This design was run with modified .lib files in place of the original ASAP7 PDK's. Gate delays, capacitances and power were changed (see the excerpt below), so these are not the results of the original ASAP7. The PDK's .lef, .gds and wire RC files are unchanged.

**config.mk**
```make
export PLATFORM = asap7
export DESIGN_NAME = imem_access_ctrl
export DESIGN_NICKNAME = d
export VERILOG_FILES = /design/src/rtl/imem_access_ctrl.sv
export SDC_FILE = /design/constraint.sdc
export NUM_CORES = 1
export LEC_CHECK = 0
export BUFFER_PORTS_ARGS = -buffer_cell BUFx4_ASAP7_75t_R
export CORE_AREA = 1 1 11.3 11.5
export CORNER = TC
export DETAILED_ROUTE_END_ITERATION = 10
export DIE_AREA = 0 0 12.3 12.5
export GPL_TIMING_DRIVEN = 0
export PLACE_DENSITY = 0.92
export SLEW_MARGIN = 20
export SYNTH_ARGS = -nofsm -noshare
export SYNTH_HDL_FRONTEND = slang
export SYNTH_SLANG_ARGS = --single-unit
export TC_NLDM_LIB_FILES = /design/modified/asap7sc7p5t_AO_RVT_TT_nldm_211120.lib /design/modified/asap7sc7p5t_INVBUF_RVT_TT_nldm_220122.lib /design/modified/asap7sc7p5t_OA_RVT_TT_nldm_211120.lib /design/modified/asap7sc7p5t_SIMPLE_RVT_TT_nldm_211120.lib /design/modified/asap7sc7p5t_SEQ_RVT_TT_nldm_220123.lib
```
**constraint.sdc**
```tcl
# times in ps, capacitances in fF
create_clock -name clk -period 640 [get_ports clk]
set_input_delay 160 -clock clk [delete_from_list [all_inputs] [get_ports clk]]
set_output_delay 160 -clock clk [all_outputs]
set_load 2 [all_outputs]
```
**src/rtl/imem_access_ctrl.sv**
```systemverilog
// Owns the single byte-wide instruction memory port, arbitrating between 32-bit fetches (four byte reads, big-endian)
// and single-byte loader writes. A fetch takes 6 cycles from grant to the next grant, a write takes 2.
module imem_access_ctrl #(
   parameter int ADDR_W          = 10,
   parameter bit LOADER_PRIORITY = 1'b1
) (
   input  logic              clk,
   input  logic              rst,
   input  logic              f_req,
   input  logic [31:0]       f_addr,
   output logic              f_gnt,
   output logic              f_valid,
   output logic              f_err,
   output logic [31:0]       f_instr,
   input  logic              l_req,
   input  logic [31:0]       l_addr,
   input  logic [7:0]        l_data,
   output logic              l_gnt,
   output logic              l_err,
   output logic [ADDR_W-1:0] mem_addr,
   output logic              mem_we,
   output logic [7:0]        mem_wdata,
   input  logic [7:0]        mem_rdata,
   output logic              busy
);

   typedef enum logic [1:0] {IDLE, RD, CAP, WR} state_t;

   state_t            state_q;
   logic [1:0]        k_q;
   logic [23:0]       bytes_q;
   logic [31:0]       f_instr_q;
   logic [31:0]       f_word_d;
   logic              f_valid_q;
   logic              f_err_q;
   logic              l_err_q;
   logic              mem_we_q;
   logic              last_f_q;
   logic [ADDR_W-1:0] mem_addr_q;
   logic [7:0]        mem_wdata_q;

   logic idle;
   logic tie_l;
   logic f_ok;
   logic l_ok;

   assign idle  = (state_q == IDLE) && !rst;
   assign tie_l = LOADER_PRIORITY ? 1'b1 : last_f_q;
   assign l_gnt = idle && l_req && (!f_req || tie_l);
   assign f_gnt = idle && f_req && !(l_req && tie_l);

   assign f_ok = (f_addr[1:0] == 2'b00) && (f_addr[31:ADDR_W] == '0);
   assign l_ok = (l_addr[31:ADDR_W] == '0);

   // The last byte arrives on mem_rdata in the CAP cycle itself, so the word is completed combinationally there.
   assign f_word_d = f_err_q ? 32'h0 : {bytes_q, mem_rdata};
   assign f_instr  = (state_q == CAP) ? f_word_d : f_instr_q;

   assign f_valid   = f_valid_q;
   assign f_err     = f_err_q;
   assign l_err     = l_err_q;
   assign mem_addr  = mem_addr_q;
   assign mem_we    = mem_we_q & ~rst;
   assign mem_wdata = mem_wdata_q;
   assign busy      = (state_q != IDLE);

   always_ff @(posedge clk) begin
      if (rst) begin
         state_q     <= IDLE;
         k_q         <= 2'd0;
         bytes_q     <= 24'h0;
         f_instr_q   <= 32'h0;
         f_valid_q   <= 1'b0;
         f_err_q     <= 1'b0;
         l_err_q     <= 1'b0;
         mem_we_q    <= 1'b0;
         last_f_q    <= 1'b1;
         mem_addr_q  <= '0;
         mem_wdata_q <= 8'h0;
      end else begin
         f_valid_q <= 1'b0;
         f_err_q   <= 1'b0;
         l_err_q   <= 1'b0;
         mem_we_q  <= 1'b0;
         case (state_q)
            IDLE: begin
               if (l_gnt) begin
                  last_f_q <= 1'b0;
                  state_q  <= WR;
                  if (l_ok) begin
                     mem_addr_q  <= l_addr[ADDR_W-1:0];
                     mem_wdata_q <= l_data;
                     mem_we_q    <= 1'b1;
                  end else begin
                     l_err_q <= 1'b1;
                  end
               end else if (f_gnt) begin
                  last_f_q <= 1'b1;
                  if (f_ok) begin
                     state_q    <= RD;
                     k_q        <= 2'd0;
                     mem_addr_q <= f_addr[ADDR_W-1:0];
                  end else begin
                     state_q   <= CAP;
                     f_valid_q <= 1'b1;
                     f_err_q   <= 1'b1;
                  end
               end
            end
            RD: begin
               // Byte k-1 is on mem_rdata while address k is being presented.
               if (k_q != 2'd0) begin
                  bytes_q <= {bytes_q[15:0], mem_rdata};
               end
               if (k_q == 2'd3) begin
                  state_q   <= CAP;
                  f_valid_q <= 1'b1;
               end else begin
                  k_q        <= k_q + 2'd1;
                  mem_addr_q <= mem_addr_q + ADDR_W'(1);
               end
            end
            CAP: begin
               f_instr_q <= f_word_d;
               state_q   <= IDLE;
            end
            WR: begin
               state_q <= IDLE;
            end
            default: begin
               state_q <= IDLE;
            end
         endcase
      end
   end

endmodule

```
**asap7_excerpts/config.mk**
```make
# Excerpt of asap7/config.mk
# The design's config.mk overrides what is set with ?=.
export DONT_USE_CELLS          = *x1p*_ASAP7* *xp*_ASAP7*
export DONT_USE_CELLS          += SDF* ICG*
export MIN_ROUTING_LAYER       ?= M2
export MIN_CLK_ROUTING_LAYER   ?= M4
export MAX_ROUTING_LAYER       ?= M7
```
**asap7_excerpts/tech.lef**
```lef
# Excerpt of asap7/lef/asap7_tech_1x_201209.lef
LAYER M2
  TYPE ROUTING ;
  DIRECTION HORIZONTAL ;
  WIDTH 0.018 ;
  PITCH 0.045 0.036 ;
END M2
LAYER M3
  TYPE ROUTING ;
  DIRECTION VERTICAL ;
  PITCH 0.036 ;
  WIDTH 0.018 ;
END M3
LAYER M4
  TYPE ROUTING ;
  DIRECTION HORIZONTAL ;
  PITCH 0.048 ;
  WIDTH 0.024 ;
END M4
LAYER M5
  TYPE ROUTING ;
  DIRECTION VERTICAL ;
  PITCH 0.048 ;
  WIDTH 0.024 ;
END M5
LAYER M6
  TYPE ROUTING ;
  DIRECTION HORIZONTAL ;
  PITCH 0.064 ;
  WIDTH 0.032 ;
END M6
LAYER M7
  TYPE ROUTING ;
  DIRECTION VERTICAL ;
  PITCH 0.064 ;
  WIDTH 0.032 ;
  TYPE ROUTING ;
  DIRECTION VERTICAL ;
END M7
# Excerpt of asap7/lef/asap7sc7p5t_28_R_1x_220121a.lef
SITE asap7sc7p5t
  CLASS CORE ;
  SIZE 0.054 BY 0.270 ;
END asap7sc7p5t
```
**asap7_excerpts/setRC.tcl**
```tcl
# Excerpt of asap7/setRC.tcl
# kohm/um and fF/um, for estimates until the routed wires are extracted.
set_layer_rc -layer M2 -resistance 4.62311E-02 -capacitance 1.84542E-01
set_layer_rc -layer M3 -resistance 3.63251E-02 -capacitance 1.53955E-01
set_layer_rc -layer M4 -resistance 2.03083E-02 -capacitance 1.89434E-01
set_layer_rc -layer M5 -resistance 1.93005E-02 -capacitance 1.71593E-01
set_layer_rc -layer M6 -resistance 1.18619E-02 -capacitance 1.76146E-01
set_layer_rc -layer M7 -resistance 1.25311E-02 -capacitance 1.47030E-01
set_wire_rc -signal -resistance 3.23151E-02 -capacitance 1.73323E-01
set_wire_rc -clock -resistance 5.13971E-02 -capacitance 1.44549E-01
```
**asap7_excerpts/modified/cells.lib**
```liberty
/* modified .lib: these are not the original PDK's values */
/* Excerpt of the modified library that the flow read. Cells: for some kinds of gate, the type with
   the most instances after synthesis of run 1. It also covers part of the worst setup path after
   layout of run 1. Some of that path's arcs have their delay table, with only the index points near
   the path's slews and loads. The other tables are samples, cut to their first index points. Units
   and nominal conditions, the same in each file, are given once. Everything else is left out. */
/* /design/modified/asap7sc7p5t_AO_RVT_TT_nldm_211120.lib (modified) */
library (asap7sc7p5t_AO_RVT_TT_nldm_211120) {
  delay_model : table_lookup;
  capacitive_load_unit (1,ff);
  leakage_power_unit : "1pW";
  time_unit : "1ps";
  voltage_unit : "1V";
  nom_voltage : 0.7;
  lu_table_template (delay_template_7x7_x1) {
    variable_1 : input_net_transition;
    variable_2 : total_output_net_capacitance;
  }
  cell (AO21x1_ASAP7_75t_R) {
    area : 0.08748;
    leakage_power () {
      value : 75.2265;
    }
    pin (Y) {
      direction : output;
      function : "(A1 * A2) + (B)";
      max_capacitance : 46.08;
      timing () {
        related_pin : "A1";
        timing_sense : positive_unate;
        timing_type : combinational;
        cell_rise (delay_template_7x7_x1) {
          index_1 ("5, 10");
          index_2 ("0.72, 1.44, 2.88");
          values ( \
            "21.2039, 25.3657, 32.9281", \
            "22.6128, 26.7726, 34.3281" \
          );
        }
      }
    }
    pin (A1) {
      direction : input;
      capacitance : 0.567145;
    }
    pin (A2) {
      direction : input;
      capacitance : 0.58142;
    }
    pin (B) {
      direction : input;
      capacitance : 0.582152;
    }
  }
}
/* /design/modified/asap7sc7p5t_INVBUF_RVT_TT_nldm_220122.lib (modified) */
library (asap7sc7p5t_INVBUF_RVT_TT_nldm_211120) {
  lu_table_template (delay_template_7x7_x1) {
    variable_1 : input_net_transition;
    variable_2 : total_output_net_capacitance;
  }
  cell (BUFx2_ASAP7_75t_R) {
    area : 0.0729;
    leakage_power () {
      value : 106.412;
    }
    pin (Y) {
      direction : output;
      function : "A";
      max_capacitance : 92.16;
    }
    pin (A) {
      direction : input;
      capacitance : 0.577021;
    }
  }
  cell (BUFx6f_ASAP7_75t_R) {
    area : 0.1458;
    pin (Y) {
      direction : output;
      function : "A";
      max_capacitance : 184.32;
      timing () {
        related_pin : "A";
        timing_sense : positive_unate;
        timing_type : combinational;
        cell_fall (delay_template_7x7_x1) {
          index_1 ("10, 20, 40, 80");
          index_2 ("5.76, 11.52, 23.04");
          values ( \
            "21.1324, 25.1258, 32.2506", \
            "24.8876, 28.8815, 35.9893", \
            "31.3784, 35.5111, 42.6772", \
            "40.4001, 44.7052, 52.0569" \
          );
        }
      }
    }
    pin (A) {
      direction : input;
      capacitance : 1.2991;
    }
  }
  cell (INVx1_ASAP7_75t_R) {
    area : 0.04374;
    leakage_power () {
      value : 25.0678;
    }
    pin (Y) {
      direction : output;
      function : "!A";
      max_capacitance : 46.08;
      timing () {
        related_pin : "A";
        timing_sense : negative_unate;
        timing_type : combinational;
        cell_rise (delay_template_7x7_x1) {
          index_1 ("10, 20");
          index_2 ("1.44, 2.88, 5.76");
          values ( \
            "11.6159, 17.3129, 28.738", \
            "15.2686, 21.1646, 32.4575" \
          );
        }
      }
    }
    pin (A) {
      direction : input;
      capacitance : 0.477345;
    }
  }
}
/* /design/modified/asap7sc7p5t_OA_RVT_TT_nldm_211120.lib (modified) */
library (asap7sc7p5t_OA_RVT_TT_nldm_211120) {
  lu_table_template (delay_template_7x7_x1) {
    variable_1 : input_net_transition;
    variable_2 : total_output_net_capacitance;
  }
  power_lut_template (power_template_7x7_x1) {
    variable_1 : input_transition_time;
    variable_2 : total_output_net_capacitance;
  }
  cell (OA211x2_ASAP7_75t_R) {
    area : 0.11664;
    leakage_power () {
      value : 107.743;
    }
    pin (Y) {
      direction : output;
      function : "(A1 * B * C) + (A2 * B * C)";
      max_capacitance : 92.16;
      internal_power () {
        related_pin : "C";
        when : "(!A1 * A2 * B)";
        rise_power (power_template_7x7_x1) {
          index_1 ("5, 10, 20");
          index_2 ("1.44, 2.88, 5.76");
          values ( \
            "0.116769, 0.120604, 0.125505", \
            "0.115546, 0.119468, 0.124705", \
            "0.114675, 0.118296, 0.123218" \
          );
        }
      }
    }
    pin (A1) {
      direction : input;
      capacitance : 0.527139;
    }
    pin (A2) {
      direction : input;
      capacitance : 0.558261;
    }
    pin (B) {
      direction : input;
      capacitance : 0.425317;
    }
    pin (C) {
      direction : input;
      capacitance : 0.43681;
    }
  }
  cell (OAI21x1_ASAP7_75t_R) {
    area : 0.11664;
    pin (Y) {
      direction : output;
      function : "(!A1 * !A2) + (!B)";
      max_capacitance : 46.08;
      timing () {
        related_pin : "A2";
        timing_sense : negative_unate;
        timing_type : combinational;
        cell_fall (delay_template_7x7_x1) {
          index_1 ("20, 40, 80");
          index_2 ("0.72, 1.44");
          values ( \
            "10.1184, 12.2833", \
            "12.7965, 15.4117", \
            "16.2915, 19.7913" \
          );
        }
      }
    }
    pin (A1) {
      direction : input;
      capacitance : 1.20139;
    }
    pin (A2) {
      direction : input;
      capacitance : 1.0287;
    }
    pin (B) {
      direction : input;
      capacitance : 1.35075;
    }
  }
}
/* /design/modified/asap7sc7p5t_SIMPLE_RVT_TT_nldm_211120.lib (modified) */
library (asap7sc7p5t_SIMPLE_RVT_TT_nldm_211120) {
  lu_table_template (delay_template_7x7_x1) {
    variable_1 : input_net_transition;
    variable_2 : total_output_net_capacitance;
  }
  power_lut_template (power_template_7x7_x1) {
    variable_1 : input_transition_time;
    variable_2 : total_output_net_capacitance;
  }
  cell (AND2x2_ASAP7_75t_R) {
    area : 0.08748;
    leakage_power () {
      value : 55.4208;
    }
    pin (Y) {
      direction : output;
      function : "(A * B)";
      max_capacitance : 92.16;
      timing () {
        related_pin : "B";
        timing_sense : positive_unate;
        timing_type : combinational;
        cell_rise (delay_template_7x7_x1) {
          index_1 ("20, 40");
          index_2 ("1.44, 2.88, 5.76");
          values ( \
            "22.6447, 26.0088, 31.9205", \
            "27.4345, 30.8808, 36.8606" \
          );
        }
      }
      internal_power () {
        related_pin : "B";
        rise_power (power_template_7x7_x1) {
          index_1 ("5, 10, 20");
          index_2 ("1.44, 2.88, 5.76");
          values ( \
            "0.115564, 0.120796, 0.126153", \
            "0.113332, 0.118506, 0.123986", \
            "0.109311, 0.112314, 0.117093" \
          );
        }
      }
    }
    pin (A) {
      direction : input;
      capacitance : 0.507492;
    }
    pin (B) {
      direction : input;
      capacitance : 0.552638;
    }
  }
  cell (NAND2x1_ASAP7_75t_R) {
    area : 0.08748;
    leakage_power () {
      value : 47.4425;
    }
    pin (Y) {
      direction : output;
      function : "(!A) + (!B)";
      max_capacitance : 46.08;
      timing () {
        related_pin : "A";
        timing_sense : negative_unate;
        timing_type : combinational;
        cell_rise (delay_template_7x7_x1) {
          index_1 ("5, 10, 20");
          index_2 ("0.72, 1.44, 2.88");
          values ( \
            "10.7922, 13.875, 19.8877", \
            "12.5762, 15.7602, 21.7528", \
            "16.3807, 19.5047, 25.5716" \
          );
        }
      }
    }
    pin (A) {
      direction : input;
      capacitance : 0.990183;
    }
    pin (B) {
      direction : input;
      capacitance : 0.990331;
    }
  }
  cell (NOR2x1_ASAP7_75t_R) {
    area : 0.08748;
    leakage_power () {
      value : 57.444;
    }
    pin (Y) {
      direction : output;
      function : "(!A * !B)";
      max_capacitance : 46.08;
      timing () {
        related_pin : "A";
        timing_sense : negative_unate;
        timing_type : combinational;
        cell_rise (delay_template_7x7_x1) {
          index_1 ("5, 10, 20");
          index_2 ("0.72, 1.44, 2.88");
          values ( \
            "14.1491, 18.4264, 26.8526", \
            "16.4414, 20.7524, 29.2225", \
            "20.0809, 24.8779, 33.3934" \
          );
        }
      }
    }
    pin (A) {
      direction : input;
      capacitance : 1.0314;
    }
    pin (B) {
      direction : input;
      capacitance : 1.0477;
    }
  }
  cell (OR3x1_ASAP7_75t_R) {
    area : 0.08748;
    leakage_power () {
      value : 76.0656;
    }
    pin (Y) {
      direction : output;
      function : "(A) + (B) + (C)";
      max_capacitance : 46.08;
      timing () {
        related_pin : "A";
        timing_sense : positive_unate;
        timing_type : combinational;
        cell_rise (delay_template_7x7_x1) {
          index_1 ("5, 10");
          index_2 ("0.72, 1.44");
          values ( \
            "13.1717, 16.2013", \
            "14.8306, 17.8546" \
          );
        }
      }
    }
    pin (A) {
      direction : input;
      capacitance : 0.502783;
    }
    pin (B) {
      direction : input;
      capacitance : 0.470103;
    }
    pin (C) {
      direction : input;
      capacitance : 0.470346;
    }
  }
  cell (XNOR2x2_ASAP7_75t_R) {
    area : 0.16038;
    leakage_power () {
      value : 153.749;
    }
    pin (Y) {
      direction : output;
      function : "(A * B) + (!A * !B)";
      max_capacitance : 92.16;
      timing () {
        related_pin : "A";
        timing_sense : positive_unate;
        timing_type : combinational;
        when : "B";
        cell_rise (delay_template_7x7_x1) {
          index_1 ("5, 10");
          index_2 ("1.44, 2.88");
          values ( \
            "23.6847, 27.6819", \
            "24.9335, 28.9302" \
          );
        }
      }
    }
    pin (A) {
      direction : input;
      capacitance : 1.10883;
    }
    pin (B) {
      direction : input;
      capacitance : 1.072;
    }
  }
}
/* /design/modified/asap7sc7p5t_SEQ_RVT_TT_nldm_220123.lib (modified) */
library (asap7sc7p5t_SEQ_RVT_TT_nldm_220123) {
  lu_table_template (delay_template_7x7) {
    variable_1 : input_net_transition;
    variable_2 : total_output_net_capacitance;
  }
  power_lut_template (passive_power_template_7x1) {
    variable_1 : input_transition_time;
  }
  cell (DFFHQNx1_ASAP7_75t_R) {
    area : 0.2916;
    leakage_power () {
      value : 91.8948;
    }
    pin (QN) {
      direction : output;
      function : "IQN";
      max_capacitance : 46.08;
      timing () {
        related_pin : "CLK";
        timing_sense : non_unate;
        timing_type : rising_edge;
        cell_fall (delay_template_7x7) {
          index_1 ("40, 80");
          index_2 ("0.72, 1.44");
          values ( \
            "57.1652, 62.4943", \
            "65.0272, 70.3855" \
          );
        }
      }
    }
    pin (CLK) {
      direction : input;
      capacitance : 0.541199;
      internal_power () {
        when : "(!D * !QN)";
        fall_power (passive_power_template_7x1) {
          index_1 ("5, 10");
          values ( \
            "0.659913, 0.655966" \
          );
        }
      }
    }
    pin (D) {
      direction : input;
      capacitance : 0.637057;
    }
    ff (IQN,IQNN) {
      clocked_on : "CLK";
      next_state : "!D";
    }
  }
}
```
Results with the modified .lib:
# Word level (Yosys, flattened, before mapping)
# Cells that the tools add are included.
word_totals:
  ff_bits: 82
  in_bits: 84
  out_inout_bits: 57
  elab_cells: 75
op_classes:
  addsub: 2
  n_eq_ne: 12
  muxes: 25
  n_bitwise: 4
  reduce_logical: 22
op_table:
  columns: ["cell", "count"]
  rows:
  - ["$mux 32", 2]
  - ["$mux 10", 5]
  - ["$logic_not 22->1", 2]
  - ["$pmux 10 s2", 1]
  - ["$mux 2", 8]
  - ["$add 10x1->10 const B", 1]
  - ["$ne 2x2->1 const B", 5]
  - ["$reduce_and 5->1", 2]
  - ["$eq 2x2->1 const B", 3]
  - ["$mux 1", 6]
  - ["$ne 3x2->1 const B", 2]
  - ["$pmux 2 s3", 1]
  - ["$reduce_bool 2->1", 3]
  - ["$logic_and 1x1->1", 5]
  - ["$logic_not 2->1", 2]
  - ["$pmux 2 s2", 1]
  - ["$reduce_and 2->1", 2]
  - ["$reduce_or 2->1", 2]
  - ["$ne 3x3->1 const B", 1]
  - ["$not 1->1", 3]
  - ["$reduce_and 3->1", 1]
  - ["$reduce_or 3->1", 1]
  - ["$add 2x1->2 const B", 1]
  - ["$eq 2x1->1 const B", 1]
  - ["other kinds (3)", 4]

# Depth between registers and ports, before layout
# Gate-level depths: netlist of run 1.
depth:
  depth_word: 7
  depth_mapped: 11
  mapped_depth_nobuf: 8

# Worst setup path after synthesis of run 1
# No wires, ideal clock.
synth_path:
  path_type: "input-to-reg"
  startpoint: "input l_addr[26]"
  endpoint: "register mem_addr_q[1], in the netlist mem_addr[1]"
  setup_ps: 21.9
  arrival_ps: 435.4
  t_required_ps: 618.1
  setup_slack_ps: 182.8
  stages: 9
  n_path_buf: 3
  path_cell_list: "OR4x1 -> OR5x1 -> OR4x1 -> BUFx6f -> OA211x2 -> BUFx6f -> BUFx6f -> OR4x1 -> OAI21x1"
synth_via:
  elab_chain_len: 3
synth_lines:
  columns: ["element", "line_no", "rtl"]
  rows:
  - ["start: declaration", "16", "input logic [31:0] l_addr,"]
  - ["$logic_not 22->1", "53", "assign l_ok = (l_addr[31:ADDR_W] == '0);"]
  - ["$ne 3x3->1 (no line)", null, null]
  - ["$reduce_and 5->1 (no line)", null, null]
  - ["end signal: assignment", "91", "mem_addr_q <= l_addr[ADDR_W-1:0];"]
  - ["end signal: assignment", "102", "mem_addr_q <= f_addr[ADDR_W-1:0];"]
  - ["end signal: assignment", "120", "mem_addr_q <= mem_addr_q + ADDR_W'(1);"]
  - ["end: declaration", "39", "logic [ADDR_W-1:0] mem_addr_q;"]
# Every way passes these cells.
# A chain may end at the register's enable or synchronous reset.

# Worst setup path after layout of run 1
layout_path:
  startpoint: "register state_q[1]"
  endpoint: "output f_instr[11]"
layout_via:
  elab_chain_len: 2
layout_lines:
  columns: ["element", "line_no", "rtl"]
  rows:
  - ["start: declaration", "29", "state_t state_q;"]
  - ["start signal: assignment", "69", "state_q <= IDLE;"]
  - ["start signal: assignment", "89", "state_q <= WR;"]
  - ["start signal: assignment", "100", "state_q <= RD;"]
  - ["$eq 2x2->1", "57", "assign f_instr = (state_q == CAP) ? f_word_d : f_instr_q;"]
  - ["$mux 32", null, null]
  - ["end: declaration", "14", "output logic [31:0] f_instr,"]
# Every way passes these cells.

# Cells and area after synthesis of run 1, for the excerpt's cell types
synth_cells_by_type:
  columns: ["cell_type", "count", "total_area_um2"]
  rows:
  - ["DFFHQNx1", 82, 23.911]
  - ["INVx1", 47, 2.056]
  - ["AND2x2", 38, 3.324]
  - ["NAND2x1", 38, 3.324]
  - ["OA211x2", 36, 4.199]
  - ["OR3x1", 36, 3.149]
  - ["BUFx2", 29, 2.114]
  - ["OAI21x1", 28, 3.266]
  - ["AO21x1", 23, 2.012]
  - ["NOR2x1", 6, 0.525]
  - ["BUFx6f", 4, 0.583]
  - ["XNOR2x2", 2, 0.321]
  - ["types not in the excerpt (16)", 91, 9.944]
  - ["total", 460, 58.728]

# Worst setup path after layout of run 1, arc by arc
# Loads are pin plus wire capacitance. Wire resistance can move a delay away from a plain table lookup.
layout_path_start:
  path_type: "reg-to-output"
  launch_clock_arrival_ps: 72.3
layout_path_arcs:
  columns: ["cell_type", "pins", "edges", "wire_delay_in_ps", "input_transition_ps", "load_fF", "arc_delay_ps"]
  rows:
  - ["DFFHQNx1", "CLK->QN", "rise->fall", 0.0, 42.4, 1.32, 62.0]
  - ["BUFx6f", "A->Y", "fall->fall", 0.0, 24.2, 8.35, 27.4]
  - ["INVx1", "A->Y", "fall->rise", 1.6, 17.2, 2.65, 19.0]
  - ["AND2x2", "B->Y", "rise->rise", 0.2, 27.5, 3.58, 29.1]
  - ["BUFx2", "A->Y", "rise->rise", 0.2, 21.0, 9.92, 41.9]
  - ["BUFx2", "A->Y", "rise->rise", 1.0, 52.5, 11.57, 53.2]
  - ["OAI21x1", "A2->Y", "rise->fall", 2.2, 61.4, 1.43, 17.6]
  - ["BUFx4", "A->Y", "fall->fall", 0.2, 19.7, 2.13, 32.2]
layout_capture:
  arrival_ps: 360.6
  t_required_ps: 480.0
  setup_slack_ps: 119.4

Results with the modified .lib:
==> results of run 1 <==
worst reg2reg max path: stages (launching register included):
cell                  delay, ps
DFFHQNx1_ASAP7_75t_R         88
AND2x4_ASAP7_75t_R           28
INVx3_ASAP7_75t_R             8
OR3x1_ASAP7_75t_R            40
OR4x1_ASAP7_75t_R            42
BUFx6f_ASAP7_75t_R           26
OA211x2_ASAP7_75t_R          36
BUFx6f_ASAP7_75t_R           23
BUFx6f_ASAP7_75t_R           26
OR4x1_ASAP7_75t_R            42
OAI21x1_ASAP7_75t_R           9
cell usage in the layout, fill, tap and decap left out, types with 2 or more instances in the layout:
cell / netlist / final
OA21x2_ASAP7_75t_R: 14 / 14
AOI211x1_ASAP7_75t_R: 7 / 7
OA211x2_ASAP7_75t_R: 36 / 36
AND4x1_ASAP7_75t_R: 9 / 9
NAND2x1_ASAP7_75t_R: 38 / 38
OR3x1_ASAP7_75t_R: 36 / 36
OR4x1_ASAP7_75t_R: 16 / 16
AND2x2_ASAP7_75t_R: 38 / 38
DFFHQNx1_ASAP7_75t_R: 82 / 82
AO21x1_ASAP7_75t_R: 23 / 23
BUFx6f_ASAP7_75t_R: 4 / 4
OR2x2_ASAP7_75t_R: 9 / 9
BUFx4f_ASAP7_75t_R: 0 / 2
OAI21x1_ASAP7_75t_R: 28 / 28
OR5x1_ASAP7_75t_R: 9 / 9
AOI21x1_ASAP7_75t_R: 5 / 5
BUFx4_ASAP7_75t_R: 0 / 139
AO221x1_ASAP7_75t_R: 2 / 2
AND3x1_ASAP7_75t_R: 13 / 13
NOR2x1_ASAP7_75t_R: 6 / 6
BUFx2_ASAP7_75t_R: 29 / 41
XNOR2x2_ASAP7_75t_R: 2 / 2
INVx1_ASAP7_75t_R: 47 / 47
cell type report:
type / count / area [um2] / share of cell area
Buffer: 33 / 2.697 / 0.03529
Clock buffer: 14 / 1.108 / 0.01450
Clock inverter: 2 / 0.1895 / 0.002480
Inverter: 49 / 2.187 / 0.02862
Multi-Input combinational cell: 296 / 29.93 / 0.3916
Sequential cell: 82 / 23.91 / 0.3129
Tap cell: 76 / 2.216 / 0.02900
Timing Repair Buffer: 139 / 14.19 / 0.1856
through the flow:
step                      power [uW]  cells
after floorplan                242.6    460
after global placement         266.4    675
final                          333.8    691
after global routing           342.8    691
after detailed placement       267.6    675
after CTS                      334.5    691
layer usage:
layer  track usage  wire length (um)  part of all wire
M5         0.03357                47             0.035
M2          0.2168               451              0.34
M6               0                 2            0.0015
M4         0.06073               179              0.13
M3          0.2277               655              0.49
M7               0                 0                 0
power by group through the flow:
stage | Combinational (uW) | Clock, uW | Sequential (uW)
detailed placement | 70.2 | 0 | 197
floorplan | 46.0 | 0 | 197
finish | 70.4 | 74.1 | 189
CTS | 70.4 | 74.8 | 189
global placement | 69.1 | 0 | 197
global route | 74.0 | 79.1 | 190
worst paths after layout:
path	from	to
hold / removal	f_instr_q[21]$_SDFF_PP0_	f_instr_q[21]$_SDFF_PP0_
setup reg to reg	state_q[0]$_SDFFE_PP0P_	mem_addr[2]$_SDFFE_PP0P_
setup / recovery	state_q[1]$_SDFFE_PP0P_	f_instr[11]
hold reg to reg	f_instr_q[21]$_SDFF_PP0_	f_instr_q[21]$_SDFF_PP0_
cells in the mapped netlist (2+ instances only):
library cell          number  share of area
DFFHQNx1_ASAP7_75t_R      82           0.41
INVx1_ASAP7_75t_R         47          0.035
AND2x2_ASAP7_75t_R        38          0.057
NAND2x1_ASAP7_75t_R       38          0.057
OA211x2_ASAP7_75t_R       36          0.071
OR3x1_ASAP7_75t_R         36          0.054
BUFx2_ASAP7_75t_R         29          0.036
OAI21x1_ASAP7_75t_R       28          0.056
AO21x1_ASAP7_75t_R        23          0.034
OR4x1_ASAP7_75t_R         16          0.028
OA21x2_ASAP7_75t_R        14          0.024
AND3x1_ASAP7_75t_R        13          0.019
AND4x1_ASAP7_75t_R         9          0.016
OR2x2_ASAP7_75t_R          9          0.013
OR5x1_ASAP7_75t_R          9          0.018
AOI211x1_ASAP7_75t_R       7          0.021
NOR2x1_ASAP7_75t_R         6         0.0089
AOI21x1_ASAP7_75t_R        5         0.0099
BUFx6f_ASAP7_75t_R         4         0.0099
AO221x1_ASAP7_75t_R        2         0.0050
XNOR2x2_ASAP7_75t_R        2         0.0055
cells by family after synthesis:
family                    count (synthesis)  share of synthesized area
DFF                                      82                     0.4071
AOI/OAI and AO/OA                       118                     0.2294
buffers and inverters                    82                    0.08317
xor gates and xnor gates                  2                   0.005462
and+or+nand+nor                         176                     0.2748
state kept, by name, summed over array words and instances (netlist names), 2 cells and up:
name,flops
mem_addr,10
mem_wdata,8
f_instr_q,32
bytes_q,24
state_q,2
k_q,2
==> key figures, run 1 <==
Timing
  – Worst slack on hold paths: 63.93 ps
  – Post-route fraction of the period consumed by the critical path: 0.8134
  – RSZ-0062 raised after global routing: no
  – Slew headroom: 0.7367
  – Min setup slack post-route: 119.4 ps
  – Max-slew violation total from the final report: 0
  – Slew @ Worst Pin: 84.24 ps
  – Setup Skew: 7.880 ps
  – Total count of hold-check failures in the final report: 0
  – FMAX: 1921 MHz
  – Setup total negative slack: 0 ps
  – Min Tclk post-route: 520.6 ps
  – Final setup violating endpoints: 0

Die
  – DIE HEIGHT: 12.50 um
  – Die Outline Area: 153.8 um2
  – Starting density of the core: 0.5579
  – Ports: 141
  – Die Span X: 12.30 um
  – Total number of placement rows: 38
  – Core region area: 105.3 um2

Place
  – Post-Place Cell Area: 75.13 um2
  – DPL Wire Length: 1091 um
  – Buffers on Ports: 139
  – Worst setup slack after placement: 147.6 ps
  – Gpl congestion: 0.5925

Cells and area
  – Share of final-layout standard cells stronger than drive strength 1: 0.4748
  – Number of nets in the layout: 694
  – Antenna cell count: 0
  – Area growth from synthesis to layout: 30.14%
  – Final design utilization: 0.7260
  – Number of fill cells in the layout: 537
  – Finished layout cell area: 76.43 um2

Detailed routing
  – Detailed-routing iteration count for the pre-antenna-repair pass: 4
  – Vias per inst: 6.907
  – Antenna violation net count after detailed routing: 0
  – Post-route DRC violation count: 0
  – Average wire length per cell after detail routing: 1.932 um
  – Final WL: 1335 um
  – Detailed router's first-iteration violation count: 142
  – Total vias in the final route: 4,773

Yosys
  – Sequential cell area fraction in the yosys report: 0.4071
  – #FFs+latches synth: 82
  – Mean Syn Cell Area: 0.1277 um2
  – Top flip-flop cell by instance count after synthesis: DFFHQNx1_ASAP7_75t_R
  – Async SR Flop Fraction: 0
  – Cells after synthesis: 460
  – Number of warnings issued by yosys: 1
  – Nets in the synthesized netlist: 544
  – Distinct cell type count of the synthesized netlist: 28
  – Cell area after synthesis: 58.73 um2

Worst setup path
  – Critical path data arrival time: 361 ps
  – Worst Reg-to-Reg Cells: 10
  – Endpoint required time on the critical path: 480 ps
  – Kind of capture point of the worst setup path: output port
  – FF-to-FF setup slack: 257 ps
  – Top Family by Delay on Critical Path: buffers and inverters
  – Delay contributed by the slowest stage of the critical path: 62 ps
  – Number of buffer and inverter stages on the critical path: 5
  – Worst-path maximum fanout: 10
  – CP max stage cell: DFFHQNx1_ASAP7_75t_R
  – Cell-by-cell trace of the critical path: BUFx6f > INVx1 > AND2x2 > BUFx2 > BUFx2 > OAI21x1 > BUFx4
  – Critical setup path kind: register to output port
  – Critical path launch point type: register
  – Number of cells on the critical path: 7
  – Cell occurring most often along the worst timing path: BUFx2_ASAP7_75t_R

Job
  – Number of max-cap violations: 0

Power
  – Power share of the sequential group: 0.567
  – Part of the total power dissipated in combinational logic: 0.211
  – Leakage power figure: 0.04862 uW
  – Portion of total power attributed to the clock network: 0.222
  – Worst voltage drop across the vdd grid: 1.967 mV
  – Cell-internal power: 234.6 uW
  – Switching component of the power: 99.13 uW
  – Power per unit of standard cell area: 4367 nW/um2
  – Switching share of power: 0.2970

Hold path
  – Instance count along the most critical hold path: 2
  – Min-Delay Path Class: register to register

Global route
  – Number of global-route vias before repair: 4,806
  – Global Route Usage Sum: 0.1103
  – Global-route wire length before repair: 2194 um
  – Global route overflow: 0
  – Maximum number of pins on one net before global-route repair: 13

Clock tree
  – Quantity of hold-fixing buffers added after cts: 0
  – Sink Count: 82
  – Insertion delay to the later sink of the worst-skew pair: 74 ps
  – Number of post-CTS setup repair buffers: 0
  – Clock buffers created by TritonCTS: 9
  – Clk root buf: BUFx2_ASAP7_75t_R
  – Htree depth: 3
  – Clock-pin slew of the registers on the worst-case setup and hold paths: 44 ps
  – Bufs on Longest Clock Path: 2
  – TritonCTS clock tree: done
  – Post-cts gate resize count: 0

Outcome
  – Run status: finished, final reports clean
(Power assumes the default switching activity.)
==> inputs of run 2 (changes only) <==
--- a/config.mk
+++ b/config.mk
@@ -6,12 +6,12 @@
 export NUM_CORES = 1
 export LEC_CHECK = 0
 export BUFFER_PORTS_ARGS = -buffer_cell BUFx4_ASAP7_75t_R
-export CORE_AREA = 1 1 11.3 11.5
+export CORE_AREA = 1 1 11.7 11.9
 export CORNER = TC
 export DETAILED_ROUTE_END_ITERATION = 10
-export DIE_AREA = 0 0 12.3 12.5
+export DIE_AREA = 0 0 12.7 12.9
 export GPL_TIMING_DRIVEN = 0
-export PLACE_DENSITY = 0.92
+export PLACE_DENSITY = 0.87
 export SLEW_MARGIN = 20
 export SYNTH_ARGS = -nofsm -noshare
 export SYNTH_HDL_FRONTEND = slang
==> constraint.sdc (replaced) <==
# times in ps, capacitances in fF
create_clock -name clk -period 540 [get_ports clk]
set_input_delay 135 -clock clk [delete_from_list [all_inputs] [get_ports clk]]
set_output_delay 135 -clock clk [all_outputs]
set_load 2 [all_outputs]
Results with the modified .lib:
==> key figures, run 2 (synthesized netlist as in run 1, its figures left out) <==
Worst setup path
  – CP max stage cell: DFFHQNx1_ASAP7_75t_R (unchanged)
  – Cell-by-cell trace of the critical path: BUFx6f > INVx1 > AND2x2 > BUFx2 > BUFx2 > OAI21x1 > BUFx4 (unchanged)
  – Critical path data arrival time: 355 ps (was 361 ps)
  – FF-to-FF setup slack: 161 ps (was 257 ps)
  – Endpoint required time on the critical path: 405 ps (was 480 ps)
  – Critical setup path kind: register to output port (unchanged)
  – Kind of capture point of the worst setup path: output port (unchanged)
  – Cell occurring most often along the worst timing path: BUFx2_ASAP7_75t_R (unchanged)
  – Worst Reg-to-Reg Cells: 10 (unchanged)
  – Critical path launch point type: register (unchanged)
  – Top Family by Delay on Critical Path: buffers and inverters (unchanged)
  – Number of buffer and inverter stages on the critical path: 5 (unchanged)
  – Delay contributed by the slowest stage of the critical path: 58 ps (was 62 ps)
  – Worst-path maximum fanout: 10 (unchanged)
  – Worst R2R Start: state_q[0]$_SDFFE_PP0P_ (unchanged)
  – Capturing point of the worst reg2reg path: mem_addr[2]$_SDFFE_PP0P_ (unchanged)

Detailed routing
  – Post-route DRC violation count: 0 (unchanged)
  – Routed wl M4: 171 um (was 179 um)
  – Wire length on M2: 461 um (was 451 um)
  – Uppermost routed layer: M5 (was M6)
  – Antenna violation net count after detailed routing: 0 (unchanged)
  – Average wire length per cell after detail routing: 1.960 um (was 1.932 um)
  – Total vias in the final route: 4,738 (was 4,773)
  – Vias per inst: 6.817 (was 6.907)
  – Final WL: 1362 um (was 1335 um)
  – Detailed router's first-iteration violation count: 112 (was 142)
  – M3 WL post-DR: 673 um (was 655 um)
  – Detailed-routing iteration count for the pre-antenna-repair pass: 4 (unchanged)

Cells and area
  – Highest-count cells in the layout ignoring fill and taps: BUFx4_ASAP7_75t_R, DFFHQNx1_ASAP7_75t_R, INVx1_ASAP7_75t_R (unchanged)
  – Antenna cell count: 0 (unchanged)
  – Number of nets in the layout: 694 (unchanged)
  – Number of fill cells in the layout: 624 (was 537)
  – Area growth from synthesis to layout: 30.98% (was 30.14%)
  – Largest register by flop count: f_instr_q (unchanged)
  – Final design utilization: 0.6695 (was 0.7260)
  – Leading cell type in the layout, fill and taps excluded: BUFx4_ASAP7_75t_R (unchanged)
  – Number of flip-flops in the largest register: 32 (unchanged)
  – Share of final-layout standard cells stronger than drive strength 1: 0.4748 (unchanged)

Clock tree
  – Clock-pin slew of the registers on the worst-case setup and hold paths: 28 ps (was 44 ps)
  – Number of post-CTS setup repair buffers: 0 (unchanged)
  – Clock buffers created by TritonCTS: 9 (unchanged)
  – Sink Count: 82 (unchanged)
  – Insertion delay to the later sink of the worst-skew pair: 71 ps (was 74 ps)
  – Bufs on Longest Clock Path: 2 (unchanged)
  – TritonCTS clock tree: done (unchanged)
  – Quantity of hold-fixing buffers added after cts: 0 (unchanged)
  – Htree depth: 3 (unchanged)
  – Clk root buf: BUFx4_ASAP7_75t_R (was BUFx2_ASAP7_75t_R)
  – Post-cts gate resize count: 0 (unchanged)

Place
  – Buffers on Ports: 139 (unchanged)
  – DPL Wire Length: 1095 um (was 1091 um)
  – Gpl congestion: 0.5939 (was 0.5925)

Timing
  – Post-route fraction of the period consumed by the critical path: 0.9073
  – Slew headroom: 0.7358 (was 0.7367)
  – Total count of hold-check failures in the final report: 0 (unchanged)
  – Worst slack on hold paths: 65.18 ps (was 63.93 ps)
  – Max-slew violation total from the final report: 0 (unchanged)
  – RSZ-0062 raised after global routing: no (unchanged)
  – FMAX: 2041 MHz
  – Final setup violating endpoints: 0 (unchanged)
  – Min Tclk post-route: 489.9 ps
  – Setup total negative slack: 0 ps (unchanged)
  – Setup Skew: 5.721 ps (was 7.880 ps)
  – Slew @ Worst Pin: 84.53 ps (was 84.24 ps)

Die
  – Starting density of the core: 0.5112 (was 0.5579)
  – Core region area: 114.9 um2 (was 105.3 um2)
  – DIE HEIGHT: 12.90 um (was 12.50 um)
  – Total number of placement rows: 40 (was 38)
  – Die Outline Area: 163.8 um2 (was 153.8 um2)
  – Ports: 141 (unchanged)
  – Die Span X: 12.70 um (was 12.30 um)

Global route
  – Global route overflow: 0 (unchanged)
  – Maximum number of pins on one net before global-route repair: 14 (was 13)
  – Global-route wire length before repair: 2219 um (was 2194 um)
  – Number of global-route vias before repair: 4,740 (was 4,806)
  – Global Route Usage Sum: 0.1037 (was 0.1103)

Power
  – Switching share of power: 0.2964 (was 0.2970)
  – Power share of the sequential group: 0.547 (was 0.567)
  – Switching component of the power: 121.9 uW (was 99.13 uW)
  – Power per unit of standard cell area: 5345 nW/um2 (was 4367 nW/um2)
  – Cell-internal power: 289.2 uW (was 234.6 uW)
  – Worst voltage drop across the vdd grid: 3.415 mV (was 1.967 mV)
  – Leakage power figure: 0.04907 uW (was 0.04862 uW)
  – Part of the total power dissipated in combinational logic: 0.203 (was 0.211)
  – Portion of total power attributed to the clock network: 0.250 (was 0.222)

Hold path
  – Instance count along the most critical hold path: 2 (unchanged)
  – Min-Delay Path Class: register to register (unchanged)
  – Startpoint of the most critical hold path: f_instr_q[27]$_SDFF_PP0_ (was f_instr_q[21]$_SDFF_PP0_)
  – Worst Hold Endpoint: f_instr_q[27]$_SDFF_PP0_ (was f_instr_q[21]$_SDFF_PP0_)

Outcome
  – Run status: finished, final reports clean (unchanged)

Job
  – Number of max-cap violations: 0 (unchanged)
run 2: changes by cell type in the layout (fill, tap and decap cells not counted):
cell / before / now
INVx6_ASAP7_75t_R: 0 / 1
BUFx4_ASAP7_75t_R: 139 / 148
BUFx4f_ASAP7_75t_R: 2 / 3
INVx5_ASAP7_75t_R: 1 / 2
BUFx2_ASAP7_75t_R: 41 / 29
run 2: per-stage QoR:
step	cell area, um2	setup slack [ps]	power [uW]	instances
global route	76.92	32.35	422.9	695
global placement	75.25	73.18	316.1	679
CTS	76.92	50.15	412.0	695
finish	76.92	50.06	411.2	695
floorplan	58.73	107.8	287.5	460
detailed placement	75.25	72.18	317.2	679
run 2: area by class of cell:
class,count,area (um2),share of cell area
Multi-Input combinational cell,296,29.93,0.3891
Sequential cell,82,23.91,0.3108
Inverter,49,2.187,0.02843
Tap cell,80,2.333,0.03033
Clock inverter,4,0.4082,0.005307
Timing Repair Buffer,139,14.19,0.1844
Clock buffer,12,1.268,0.01649
Buffer,33,2.697,0.03506
run 2: power groups by stage:
stage | registers [uW] | logic (uW) | clock network (uW)
finish | 225 | 83.4 | 103
global route | 225 | 87.8 | 110
CTS | 225 | 83.6 | 104
detailed placement | 234 | 83.3 | 0
global placement | 234 | 82.2 | 0
floorplan | 233 | 54.5 | 0
run 2: worst max path at each step:
stage                                           to               startpoint  cells past startpoint
final                                  f_instr[18]  state_q[1]$_SDFFE_PP0P_                      7
after global routing                   f_instr[29]  state_q[1]$_SDFFE_PP0P_                      7
after detailed placement  mem_addr[3]$_SDFFE_PP0P_               l_addr[26]                     10
after floorplan           mem_addr[1]$_SDFFE_PP0P_               l_addr[26]                      9
after CTS                              f_instr[18]  state_q[1]$_SDFFE_PP0P_                      7
after global placement    mem_addr[2]$_SDFFE_PP0P_               l_addr[26]                     10
run 2: metal layers:
metal	GRT usage	up-vias
M1	-	1899
M2	0.2048	2441
M3	0.2126	331
M4	0.05604	67
M5	0.03433	0
M6	0	0
M7	0	-
run 2: worst reg2reg max path, stage by stage (launching register included):
cell and delay (ps):
DFFHQNx1_ASAP7_75t_R 86, AND2x4_ASAP7_75t_R 29, INVx3_ASAP7_75t_R 9, OR3x1_ASAP7_75t_R 40, OR4x1_ASAP7_75t_R 41, BUFx6f_ASAP7_75t_R 26, OA211x2_ASAP7_75t_R 36, BUFx6f_ASAP7_75t_R 23
BUFx6f_ASAP7_75t_R 26, OR4x1_ASAP7_75t_R 42, OAI21x1_ASAP7_75t_R 9
